### src/rtl/bus_snoop_responder.sv
// bus_snoop_responder: takes one LLC bus op at a time, broadcasts it as a snoop, combines the peer results, then runs the owner flush and the memory access
module bus_snoop_responder #(
  parameter int ADDR_BITS     = 32,
  parameter int N_SNOOPERS    = 3,
  parameter int SNOOP_TIMEOUT = 8,
  parameter int MEM_LATENCY   = 4,
  parameter int CNT_BITS      = 16
) (
  input  logic                    clk,
  input  logic                    rst,
  input  logic                    req_valid,
  output logic                    req_ready,
  input  logic [2:0]              req_op,
  input  logic [ADDR_BITS-1:0]    req_addr,
  output logic                    rsp_valid,
  output logic [1:0]              rsp_result,
  output logic                    snp_valid,
  output logic [2:0]              snp_op,
  output logic [ADDR_BITS-1:0]    snp_addr,
  input  logic [N_SNOOPERS-1:0]   snp_rsp_valid,
  input  logic [2*N_SNOOPERS-1:0] snp_rsp,
  input  logic                    wb_valid,
  output logic                    err_multi_hitm,
  output logic                    err_timeout,
  output logic                    err_bad_op,
  output logic [CNT_BITS-1:0]     op_count,
  output logic [CNT_BITS-1:0]     hitm_count
);
  localparam int TMAX = SNOOP_TIMEOUT > MEM_LATENCY ? SNOOP_TIMEOUT : MEM_LATENCY;
  localparam int CW = $clog2(TMAX + 1);
  localparam logic [2:0] OP_WRITE = 3'd2, OP_INV = 3'd3;
  typedef enum logic [2:0] {IDLE, BCAST, COLLECT, FLUSH, MEM, RESP} state_t;
  state_t state;
  logic [2:0] op;
  logic [N_SNOOPERS-1:0] mask, cap_mask;
  logic [2*N_SNOOPERS-1:0] res_q;
  logic [CW-1:0] tmr;
  logic [1:0] cur, comb_res;
  logic hitm_any, hitm_multi, hit_any, all_cap, tmr_end, legal;
  assign cap_mask = mask | snp_rsp_valid;
  assign all_cap  = &cap_mask;
  assign tmr_end  = tmr == CW'(SNOOP_TIMEOUT - 1);
  assign legal    = req_op != 3'd0 && req_op <= 3'd4;
  assign comb_res = hitm_any ? 2'd2 : hit_any ? 2'd1 : 2'd0;
  // Already-captured agents use their stored result; a fresh strobe this cycle counts immediately
  always_comb begin
    cur = 2'd0;
    hitm_any = 1'b0;
    hitm_multi = 1'b0;
    hit_any = 1'b0;
    for (int i = 0; i < N_SNOOPERS; i++) begin
      cur = mask[i] ? res_q[2*i+:2] : snp_rsp[2*i+:2];
      hitm_multi = hitm_multi | (hitm_any & cap_mask[i] & (cur == 2'd2));
      hitm_any = hitm_any | (cap_mask[i] & (cur == 2'd2));
      hit_any = hit_any | (cap_mask[i] & (cur == 2'd1));
    end
  end
  always_ff @(posedge clk) begin
    if (rst) begin
      state <= IDLE;
      req_ready <= 1'b1;
      rsp_valid <= 1'b0;
      rsp_result <= 2'd0;
      snp_valid <= 1'b0;
      snp_op <= 3'd0;
      snp_addr <= '0;
      err_multi_hitm <= 1'b0;
      err_timeout <= 1'b0;
      err_bad_op <= 1'b0;
      op_count <= '0;
      hitm_count <= '0;
      op <= 3'd0;
      mask <= '0;
      res_q <= '0;
      tmr <= '0;
    end else begin
      snp_valid <= 1'b0;
      rsp_valid <= 1'b0;
      case (state)
        IDLE: if (req_valid && req_ready) begin
          req_ready <= 1'b0;
          op <= req_op;
          snp_op <= req_op;
          snp_addr <= req_addr;
          rsp_result <= 2'd0;
          if (!legal) begin
            err_bad_op <= 1'b1;
            rsp_valid <= 1'b1;
            state <= RESP;
          end else if (req_op == OP_WRITE) begin
            tmr <= CW'(MEM_LATENCY - 1);
            state <= MEM;
          end else begin
            snp_valid <= 1'b1;
            state <= BCAST;
          end
        end
        BCAST: begin
          mask <= '0;
          tmr <= '0;
          state <= COLLECT;
        end
        COLLECT: begin
          for (int i = 0; i < N_SNOOPERS; i++)
            if (snp_rsp_valid[i] && !mask[i]) res_q[2*i+:2] <= snp_rsp[2*i+:2];
          mask <= cap_mask;
          tmr <= tmr + CW'(1);
          if (all_cap || tmr_end) begin
            rsp_result <= comb_res;
            if (!all_cap) err_timeout <= 1'b1;
            if (hitm_multi) err_multi_hitm <= 1'b1;
            if (op == OP_INV) begin
              rsp_valid <= 1'b1;
              state <= RESP;
            end else if (hitm_any) begin
              tmr <= '0;
              state <= FLUSH;
            end else begin
              tmr <= CW'(MEM_LATENCY - 1);
              state <= MEM;
            end
          end
        end
        FLUSH: begin
          tmr <= tmr + CW'(1);
          if (wb_valid || tmr_end) begin
            if (!wb_valid) err_timeout <= 1'b1;
            tmr <= CW'(MEM_LATENCY - 1);
            state <= MEM;
          end
        end
        MEM: begin
          tmr <= tmr - CW'(1);
          if (tmr == '0) begin
            rsp_valid <= 1'b1;
            state <= RESP;
          end
        end
        RESP: begin
          op_count <= op_count + CNT_BITS'(op_count != '1);
          hitm_count <= hitm_count + CNT_BITS'(rsp_result == 2'd2 && hitm_count != '1);
          req_ready <= 1'b1;
          state <= IDLE;
        end
        default: state <= IDLE;
      endcase
    end
  end
endmodule
### config.mk
export PLATFORM = ihp-sg13g2
export DESIGN_NAME = bus_snoop_responder
export DESIGN_NICKNAME = d
export VERILOG_FILES = /design/src/rtl/bus_snoop_responder.sv
export SDC_FILE = /design/constraint.sdc
export NUM_CORES = 1
export LEC_CHECK = 0
export BUFFER_PORTS_ARGS = -buffer_cell sg13g2_buf_2
export CORE_AREA = 18 18 151 286
export DETAILED_ROUTE_END_ITERATION = 8
export DIE_AREA = 0 0 169 304
export PLACE_DENSITY = 0.48
export SLEW_MARGIN = 20
export SYNTH_ARGS = -nofsm -noshare
export SYNTH_HDL_FRONTEND = slang
export SYNTH_SLANG_ARGS = --single-unit
### constraint.sdc
create_clock -name clk -period 1.5 [get_ports clk]
set_clock_uncertainty 0.1 [all_clocks]
set_input_delay 0.15 -clock clk [delete_from_list [all_inputs] [get_ports clk]]
set_output_delay 0.15 -clock clk [all_outputs]
set_load 0.05 [all_outputs]
# Word-level counts from Yosys, hierarchy flattened
# Cells that the tools add are included.
# word_totals
inputBits	48
output_inout_bits	75
wordCells	138
reg_bits	91
# classes
n_eq_ne	25
bitwise_logic	19
reduce_logical	32
n_addsub	4
mux	40
magnitude_cmp	1
# ops
operator	count
16-bit by 1-bit adder with 16-bit output	2
16-bit != test, second input constant	2
3-bit 2-to-1 mux	8
4-bit 2-to-1 mux	6
4-bit one-hot mux with 5 select lines	1
2-bit != test, second input constant	8
3-bit one-hot mux with 5 select lines	1
2-bit 2-to-1 mux	7
3-bit by 2-bit == test with 1-bit output, second input constant	4
1-bit 2-to-1 mux	12
3-bit AND reduction	4
1-bit bitwise AND	10
2-bit AND reduction	5
2-bit == test, second input constant	4
4-bit AND reduction	2
2-bit nonzero test	4
2-bit by 1-bit == test with 1-bit output, second input constant	3
3-bit == test, second input constant	2
1-bit logical AND	6
3-bit one-hot mux with 2 select lines	1
1-bit OR	5
5-bit AND reduction	1
5-bit nonzero test	1
4-bit by 1-bit adder with 4-bit output, second input constant	1
other kinds (15)	21

# Logic depth before layout (Yosys ltp)
# Gate-level depths: netlist (run 1).
# depth
ltp_word	9
mapped_depth	8
depth_no_buf	6

# Worst setup path after synthesis (run 1)
# OpenSTA, ideal clock, no wires.
# synth_timing
kind	register to register
startpoint	register op_count[3]
endpoint	register op_count[12]
setup_slack_ps	45
t_arrival_ps	1231
path_stages_with_launch	7
setup_ps	124
n_path_buf	0
cell_sequence	dfrbpq_1 nand4_1 nor4_2 and4_2 and3_1 xnor2_1 nor2_1
# synth_via
elab_chain_len	2
# synth_rtl
item	line	rtl
start: declaration	26	output logic [CNT_BITS-1:0] op_count,
start signal: assignment	140	op_count <= op_count + CNT_BITS'(op_count != '1);
16-bit != test	140	
16-bit by 1-bit adder with 16-bit output *	140	
# Every way passes the cells marked *; elsewhere a longest branch is shown, timed or not.
# A chain may end at the register's enable or synchronous reset.

# Final worst setup path (run 1)
# layout_timing
startpoint	input port snp_rsp[0]
endpoint	register tmr[1]
# layout_via
elab_chain_len	9
# layout_rtl
item	line	rtl
start: declaration	21	input logic [2*N_SNOOPERS-1:0] snp_rsp,
2-bit 2-to-1 mux	52	cur = mask[i] ? res_q[2*i+:2] : snp_rsp[2*i+:2];
2-bit == test	54	hitm_any = hitm_any | (cap_mask[i] & (cur == 2'd2));
1-bit bitwise AND	54	
1-bit OR (2 in a row)	54	
2-bit 2-to-1 mux	115	end else if (hitm_any) begin
4-bit 2-to-1 mux	112	if (op == OP_INV) begin
4-bit 2-to-1 mux	108	if (all_cap || tmr_end) begin
4-bit one-hot mux with 5 select lines	79	case (state)
end signal: assignment	107	tmr <= tmr + CW'(1);
end signal: assignment	119	tmr <= CW'(MEM_LATENCY - 1);
end signal: assignment	125	tmr <= tmr + CW'(1);
end: declaration	37	logic [CW-1:0] tmr;
# Every way passes these cells.

==> results of run 1 <==
## Yosys cell counts
| master | instances |
|---|---|
| nand2_1 | 97 |
| dfrbpq_1 | 91 |
| a21oi_1 | 67 |
| nor2_1 | 58 |
| o21ai_1 | 31 |
| inv_1 | 19 |
| nand3_1 | 18 |
| nor3_1 | 15 |
| xnor2_1 | 15 |
| buf_1 | 14 |
| nand3b_1 | 13 |
| xor2_1 | 13 |
| nand2b_1 | 11 |
| buf_2 | 9 |
| and2_1 | 8 |
| nand4_1 | 7 |
| nor2b_1 | 7 |
| a221oi_1 | 6 |
| buf_4 | 6 |
| or2_1 | 6 |
| and3_1 | 5 |
| nor3_2 | 4 |
| nor4_1 | 4 |
| nor4_2 | 3 |
| a21o_1 | 2 |
| a21oi_2 | 2 |
| and4_1 | 2 |
| buf_8 | 2 |
| nand2_2 | 2 |
| nor2_2 | 2 |
| or3_1 | 2 |
| a22oi_1 | 1 |
| and4_2 | 1 |
| inv_4 | 1 |
| mux2_1 | 1 |
| tiehi | 1 |
## sequential cells by signal, indices dropped and copies added (netlist names)
signal / count
req_ready: 1
state: 3
err_bad_op: 1
op_count: 16
op: 3
snp_valid: 1
rsp_result: 2
err_timeout: 1
snp_addr: 32
hitm_count: 16
tmr: 4
err_multi_hitm: 1
rsp_valid: 1
res_q: 6
mask: 3
## through the flow
| step | total power, uW | setup slack, ns | area, um2 |
|---|---|---|---|
| after floorplan | 5140 | 0.0451 | 9320 |
| after global placement | 5760 | 0.0896 | 10700 |
| after detailed placement | 5760 | 0.0773 | 10700 |
| after CTS | 8250 | 0.0688 | 12100 |
| after global routing | 8560 | 0.00410 | 12200 |
| final | 8140 | 0.110 | 12200 |
## path summary, 6_finish.rpt
path | startpoint | end | slack (ns) | cells after the start
worst max register to register | op_count[4] | op_count[12] | 0.13 | 7
worst min-delay path | snp_rsp_valid[1] | res_q[3] | 0.05 | 5
worst max-delay path | snp_rsp[0] | tmr[1] | 0.11 | 8
worst min register to register | err_timeout | err_timeout | 0.19 | 2
## routing by layer
layer | vias to the layer above | part of all wire (%)
Metal3 | 89 | 40
Metal4 | 0 | 4.4
Metal2 | 1900 | 56
Metal5 | - | 0
Metal1 | 2457 | -
## worst register-to-register path: stages, from the launching register on
cell,delay [ns]
dfrbpq_1,0.22
nand4_1,0.12
buf_2,0.11
nor4_2,0.20
and4_2,0.24
and3_1,0.14
xnor2_1,0.09
nor2_1,0.04
## logic make-up after synthesis
family	after synthesis	share of synthesized area (%)
buf+inv	51	4.98
other cells	1	0.0837
flops	91	51.4
compound gates	109	12.0
simple gates	265	26.6
mux	1	0.209
xor+xnor	28	4.69
## repair_timing
action	in CTS	in global routing
gates resized for setup	0	1
endpoints found under the hold margin	42	0
setup buffers	0	1
setup endpoints to repair	0	3
hold buffers	42	0
## final cells by class
class                           instances  area, um2
Inverter                               20        114
Fill cell                            2345      22900
Sequential cell                        91       4460
Clock inverter                          5       27.2
Multi-Input combinational cell        403       3780
Tie cell                               91        660
Clock buffer                           17        749
Timing Repair Buffer                  237       2370
## power breakdown
part | internal (uW) | switching, uW
Sequential | 3700 | 122
Combinational | 694 | 1250
Clock | 1610 | 768
==> out/qor.csv, run 1 <==
metric;value;unit
crit_arrival;1.44;ns
drcViolationCount;0;
die-area;51400;um2
grt.metal2_usage;15.0;%
cap_violations;0;
grt_pass1_vias;4615;
relSlewSlack;89.4;%
syn-mean-instance-area;15.9;um2
layout-drive-gt1-share;18.9;%
grt_usage;5.53;%
crit_slowest_cell;dlygate4sd3_1;
synthToLayoutAreaGrowth;40.2;%
top_usage_layer;Metal2;
max_stage_delay;0.35;ns
drt_iter0_markers;296;
clk_pin_slew_worst_paths;0.03;ns
core_area;35100;um2
final_cells;864;
clock_latency;0.30;ns
synth.ff_latch_count;91;
start_kind;input port;
rsz0062_at_grt;no;
cp_top_family;simple AND/OR/NAND/NOR gates;
final_common_cell;buf_2;
vias;4446;
cellPowerDensity;670;nW/um2
place_congestion;0.520;
timing.hold.ws;0.0451;ns
hp-class;input port to flop;
endpoint_kind;flop;
cts_sinks;91;
wl_metal4;884;um
synth.area.top_cells;dfrbpq_1, nand2_1, a21oi_1, nor2_1, o21ai_1;
crit_chain;dlygate4sd3_1 > buf_2 > nand3b_1 > o21ai_1 > nor3_2 > nand4_1 > nor2b_1 > a221oi_1;
worstSetupPathType;input port to flop;
fin_nets;909;
die_h;304;um
avgRoutedWirePerCell;23.5;um
cts_made_buffers;17;
setup_tns;0;ns
path_buf_inv;2;
detail-route-antenna-nets;0;
taps;0;
port-buffer-count;122;
cts_tree;built;
syn_area;8670;um2
hold_violations;0;
grt_util_metal4;0.157;%
metal2Wirelength;11300;um
setup_viol;0;
io_pins;123;
status;finished with violations;
cts.htree.levels;4;
dp_cells;799;
viasPerCell;5.15;
yosys.area.top_type;dfrbpq_1;
grt_overflow;0;
fp.dieW;169;um
finish.utilization;34.7;%
antenna_found_initial;0;
root_buffer;buf_8;
grt_max_degree;17;
worstMarginPinSlew;0.267;ns
violations;max-fanout violations;
synthCells;546;
drv_fanout;1;
synthDistinctLibCells;36;
firstDrtPassIters;5;
dpl.hpwl;16400;um
mostFrequentLayoutCells;buf_2, nand2_1, dfrbpq_1, tiehi, a21oi_1;
synth.top_cell.area_share;51.4;%
grt_pass1_wl;31400;um
slew_violations;0;
worstPathRequired;1.55;ns
antenna_cells;0;
metal3_length;8040;um
drt_wl_total;20300;um
yosysWarnings;1;
period_needed;1.39;ns
initial_core_util;24.7;%
crit_fanout;5;
ir_worst_vdd;6090;uV
num_rows;70;
grtUsagemetal3;7.74;%
fmax;720;MHz
fin_crit_sh;92.6;%
p_leak;1.48;uW
seq_area_frac_synth;51.4;%
ctsLongestPathBuffers;2;
Power figures use the tool's default switching activity.
==> inputs of run 2 (changes only) <==
--- a/config.mk
+++ b/config.mk
@@ -9,6 +9,7 @@
 export CORE_AREA = 18 18 151 286
 export DETAILED_ROUTE_END_ITERATION = 8
 export DIE_AREA = 0 0 169 304
+export GPL_TIMING_DRIVEN = 0
 export PLACE_DENSITY = 0.48
 export SLEW_MARGIN = 20
 export SYNTH_ARGS = -nofsm -noshare
==> out/qor.csv, run 2 (synthesis gave the netlist of run 1 again) <==
metric;value;unit;change
status;finished with violations;;
violations;max-fanout violations;;
mostFrequentLayoutCells;buf_2, nand2_1, dfrbpq_1, tiehi, a21oi_1;;
num_rows;70;;unchanged
p_clk_share;28.8;%;-0.4 points
relSlewSlack;86.7;%;-2.6 points
antenna_found_initial;0;;unchanged
grt_usage;5.94;%;+0.41 points
synthToLayoutAreaGrowth;40.7;%;
grt_pass1_vias;4510;;-2.3%
drt_iter0_markers;232;;-22%
top_usage_layer;Metal2;;
viasPerCell;5.28;;+2.7%
grt_util_metal4;0;%;-0.16 points
endpoint_kind;flop;;
detail-route-antenna-nets;0;;unchanged
hold_violations;0;;unchanged
dp_cells;779;;-2.5%
cts_made_buffers;17;;unchanged
rsz0062_at_grt;no;;
worstSetupPathType;flop to flop;;
ctsLongestPathBuffers;2;;unchanged
antenna_cells;0;;unchanged
period_needed;1.41;ns;+0.0218 ns
setup_tns;0;ns;unchanged
fin_nets;892;;-1.9%
cts_sinks;91;;unchanged
drt_wl_total;21900;um;+8.0%
swShare;26.8;%;+0.55 points
pwr-share-comb;25.4;%;+1.5 points
grt_overflow;0;;unchanged
sequentialPowerShare;45.8;%;-1.2 points
die-area;51400;um2;unchanged
place_congestion;0.534;;+2.7%
largest_reg_flops;32;;unchanged
avgRoutedWirePerCell;25.8;um;+10%
port-buffer-count;121;;-0.82%
core_area;35100;um2;unchanged
fmax;709;MHz;-1.5%
dpl.hpwl;17400;um;+6.1%
slew_violations;0;;unchanged
firstDrtPassIters;4;;-1
taps;0;;unchanged
worstPathRequired;1.58;ns;+0.03 ns
p_leak;1.49;uW;+0.10%
root_buffer;buf_8;;
grt_pass1_wl;32900;um;+4.8%
setup_viol;0;;unchanged
crit_arrival;1.49;ns;+0.05 ns
fin_crit_sh;94.1;%;+1.5 points
vias;4476;;+0.67%
hp-class;input port to flop;;
grt_max_degree;17;;unchanged
crit_fanout;6;;+1
fp.dieW;169;um;unchanged
layout-drive-gt1-share;22.6;%;+3.7 points
start_kind;flop;;
grtUsagemetal3;7.91;%;+0.16 points
die_h;304;um;unchanged
initial_core_util;24.7;%;unchanged
grt.metal2_usage;16.8;%;+1.8 points
clk_pin_slew_worst_paths;0.03;ns;about the same
final_common_cell;buf_2;;
clock_latency;0.30;ns;about the same
drv_fanout;1;;unchanged
cap_violations;0;;unchanged
cts.htree.levels;4;;unchanged
ir_worst_vdd;7710;uV;+27%
drcViolationCount;0;;unchanged
largest_register;snp_addr;;
final_cells;847;;-2.0%
cts_tree;built;;
io_pins;123;;unchanged
worstMarginPinSlew;0.333;ns;+0.0664 ns
largest_registers;snp_addr x32, hitm_count x16, op_count x16;;
cellPowerDensity;683;nW/um2;+2.0%
internal-power;6100;uW;+1.6%
p_sw;2230;uW;+4.5%
-- run 2: cell count changes in the layout (fill, tap and decap cells not counted), moves of 3 or more --
cell / before / now
buf_1: 65 / 25
buf_4: 0 / 11
nor2_2: 2 / 5
nor2_1: 58 / 55
buf_2: 128 / 138
-- run 2: metrics by stage --
step / util [%] / cell area [um2] / hold slack (ns) / setup WS [ns] / power (uW)
2_1_floorplan: - / 9320 / 0.156 / 0.0451 / 5140
3_3_place_gp: 29.7 / 10400 / 0.177 / -0.180 / 5730
3_5_place_dp: 30.2 / 10600 / 0.180 / -0.453 / 5810
4_1_cts: 34.5 / 12100 / 0.0196 / 0.0107 / 8370
5_1_grt: 34.8 / 12200 / 0.0380 / 0.00355 / 8740
6_report: 34.8 / 12200 / 0.0478 / 0.0886 / 8330
-- run 2: final timing paths --
path | startpoint | end | slack, ns | cells past startpoint
worst max-delay path | op_count[2] | op_count[12] | 0.09 | 7
worst min register to register | err_timeout | err_timeout | 0.19 | 2
worst min-delay path | snp_rsp_valid[1] | res_q[2] | 0.05 | 5
worst max register to register | op_count[2] | op_count[12] | 0.09 | 7
-- run 2: per-layer routing --
metal	share of wire [%]	routed length, um
Metal5	0	0
Metal2	57	12500
Metal3	39	8450
Metal4	4.1	908
-- run 2: final cells by class --
cell class	instances	area, um2
tie cells	91	660
inverters	20	114
clock buffers	17	749
fillers	2335	22900
multi-input cells	403	3810
flip-flops and latches	91	4460
repair buffers	190	2060
plain buffers	30	318
clock inverters	5	27.2
-- run 2: repair_timing --
item                                    CTS  global route
pin swaps                                 1             4
endpoints found under the setup margin   47            36
resized for setup                        16            12
setup buffers                             1             4
hold buffers                             42             0
hold endpoints to repair                 43             0
gates cloned                              0             0
-- run 2: power groups by stage --
stage	clock [uW]	sequential [uW]	combinational (uW)
3_3_place_gp	0	3840	1890
4_1_cts	2480	3820	2070
6_report	2400	3820	2120
5_1_grt	2570	3840	2330
3_5_place_dp	0	3850	1960
2_1_floorplan	0	4160	980
-- run 2: worst max-delay path: stages, from the launching register on --
cell and delay (ns):
dfrbpq_1 0.25, nand4_1 0.14, buf_4 0.11, nor4_2 0.18, and4_2 0.24, and3_1 0.14
xnor2_1 0.09, nor2_1 0.04
==> inputs of run 3 (changes only) <==
--- a/config.mk
+++ b/config.mk
@@ -10,7 +10,8 @@
 export DETAILED_ROUTE_END_ITERATION = 8
 export DIE_AREA = 0 0 169 304
 export GPL_TIMING_DRIVEN = 0
-export PLACE_DENSITY = 0.48
+export PLACE_DENSITY = 0.49
+export SETUP_SLACK_MARGIN = 0.5
 export SLEW_MARGIN = 20
 export SYNTH_ARGS = -nofsm -noshare
 export SYNTH_HDL_FRONTEND = slang
==> out/qor.csv, run 3 (synthesis gave the netlist of run 1 again) <==
metric;value;unit;change
largest_registers;snp_addr x32, hitm_count x16, op_count x16;;
worstPathRequired;1.53;ns;-0.05 ns
grt_pass1_wl;36400;um;+11%
cts_sinks;91;;unchanged
relSlewSlack;89.4;%;+2.7 points
final_common_cell;buf_2;;
avgRoutedWirePerCell;26.2;um;+1.4%
die_h;304;um;unchanged
start_kind;flop;;
worstMarginPinSlew;0.265;ns;-0.0681 ns
grt_pass1_vias;5086;;+13%
firstDrtPassIters;4;;unchanged
p_leak;1.39;uW;-6.6%
metal2Wirelength;14200;um;+13%
initial_core_util;24.7;%;unchanged
hold_violations;0;;unchanged
clock_latency;0.30;ns;about the same
port-buffer-count;121;;unchanged
fin_area;14500;um2;+19%
worstSetupPathType;flop to flop;;
ir_worst_vdd;9620;uV;+25%
detail-route-antenna-nets;0;;unchanged
drcViolationCount;0;;unchanged
crit_arrival;1.47;ns;-0.02 ns
period_needed;1.44;ns;+0.0273 ns
antenna_cells;0;;unchanged
setup_tns;0;ns;unchanged
place_area;10800;um2;+2.5%
power;9910;uW;+19%
num_rows;70;;unchanged
layout-drive-gt1-share;40.8;%;+18 points
fin_nets;977;;+9.5%
root_buffer;buf_8;;
crit_fanout;3;;-3
dpl.hpwl;18000;um;+3.0%
top_layer;Metal4;;
drv_fanout;1;;unchanged
core_area;35100;um2;unchanged
rsz0062_at_grt;yes;;
cts.htree.levels;4;;unchanged
crit_chain;buf_8 > buf_16 > nor2_2 > buf_2 > buf_2 > nand2_2 > nor4_2 > a221oi_1 > nor4_2;;
crit_slowest_cell;nor4_2;;
metal3_length;9470;um;+12%
path_buf_inv;4;;+3
final.fill_count;2229;;-4.5%
viasPerCell;5.25;;-0.66%
largest_register;snp_addr;;
place_congestion;0.528;;-1.1%
clk_pin_slew_worst_paths;0.03;ns;about the same
fp.dieW;169;um;unchanged
slew_violations;0;;unchanged
cap_violations;0;;unchanged
die-area;51400;um2;unchanged
grt_max_degree;17;;unchanged
mostFrequentLayoutCells;buf_2, tiehi, buf_1;;
max_stage_delay;0.23;ns;-0.02 ns
fmax;695;MHz;-1.9%
endpoint_kind;flop;;
drt_iter0_markers;291;;+25%
setup_viol;0;;unchanged
hp-class;input port to flop;;
cp_top_family;simple AND/OR/NAND/NOR gates;;
cts_made_buffers;17;;unchanged
status;finished with violations;;
violations;max-fanout violations;;
wl_metal4;1030;um;+14%
largest_reg_flops;32;;unchanged
dp_cells;779;;unchanged
vias;4945;;+10%
cts_tree;built;;
fin_crit_sh;95.9;%;+1.8 points
grt_overflow;0;;unchanged
grt_usage;6.52;%;+0.58 points
drt_wl_total;24700;um;+13%
taps;0;;unchanged
synthToLayoutAreaGrowth;67.4;%;
cellPowerDensity;683;nW/um2;about the same
ctsLongestPathBuffers;2;;unchanged
io_pins;123;;unchanged
final_cells;942;;+11%
antenna_found_initial;0;;unchanged
## run 3: changes by cell type in the layout (fill, tap and decap cells not counted), sizes merged
cell  change
buf      +95
## run 3: report_power, final
part / switching, uW / internal [uW] / total [uW]
clock network: 839 / 1680 / 2520
registers: 132 / 3720 / 3850
logic: 1690 / 1840 / 3530
total: 2660 / 7240 / 9910
## run 3: per-layer routing
layer   up-vias  track usage, %
Metal5        -               0
Metal4        0           0.522
Metal3      113            8.87
Metal2     2230            17.7
Metal1     2602               -
## run 3: worst reg2reg max path, delay by kind of cell (launching register included)
family	cells	stage delay [ns]
compound gates	1	0.13
buf+inv	4	0.34
simple gates	4	0.51
flops	1	0.19
## run 3: cell type report
class,instances,area (um2),area share (%)
Sequential cell,91,4530,31.2
Multi-Input combinational cell,403,4260,29.4
Timing Repair Buffer,274,3500,24.1
Clock buffer,27,822,5.66
Tie cell,91,660,4.55
Buffer,31,584,4.03
Inverter,20,127,0.875
Clock inverter,5,27.2,0.188
## run 3: worst paths after layout
kind / startpoint / endpoint / slack, ns / cells after the start
max: state[1] / rsp_valid / 0.06 / 9
min: req_op[2] / snp_valid / 0.05 / 4
max reg2reg: state[1] / rsp_valid / 0.06 / 9
min reg2reg: err_timeout / err_timeout / 0.19 / 2
## run 3: timing repair
item                       in CTS  in global routing
setup endpoints to repair      91                 99
hold endpoints to repair       42                  0
setup buffers                  70                 19
pin swaps                      97                 41
gates resized for setup       154                 72
hold buffers                   42                  0
## run 3: stage by stage
stage	hold slack, ns	util (%)	worst slack, ns
final	0.0490	41.4	0.0612
after global routing	0.0374	41.4	-0.0104
after CTS	0.0209	39.8	0.0965
after detailed placement	0.186	30.9	-0.412
after global placement	0.184	30.5	-0.126
after floorplan	0.156	-	0.176
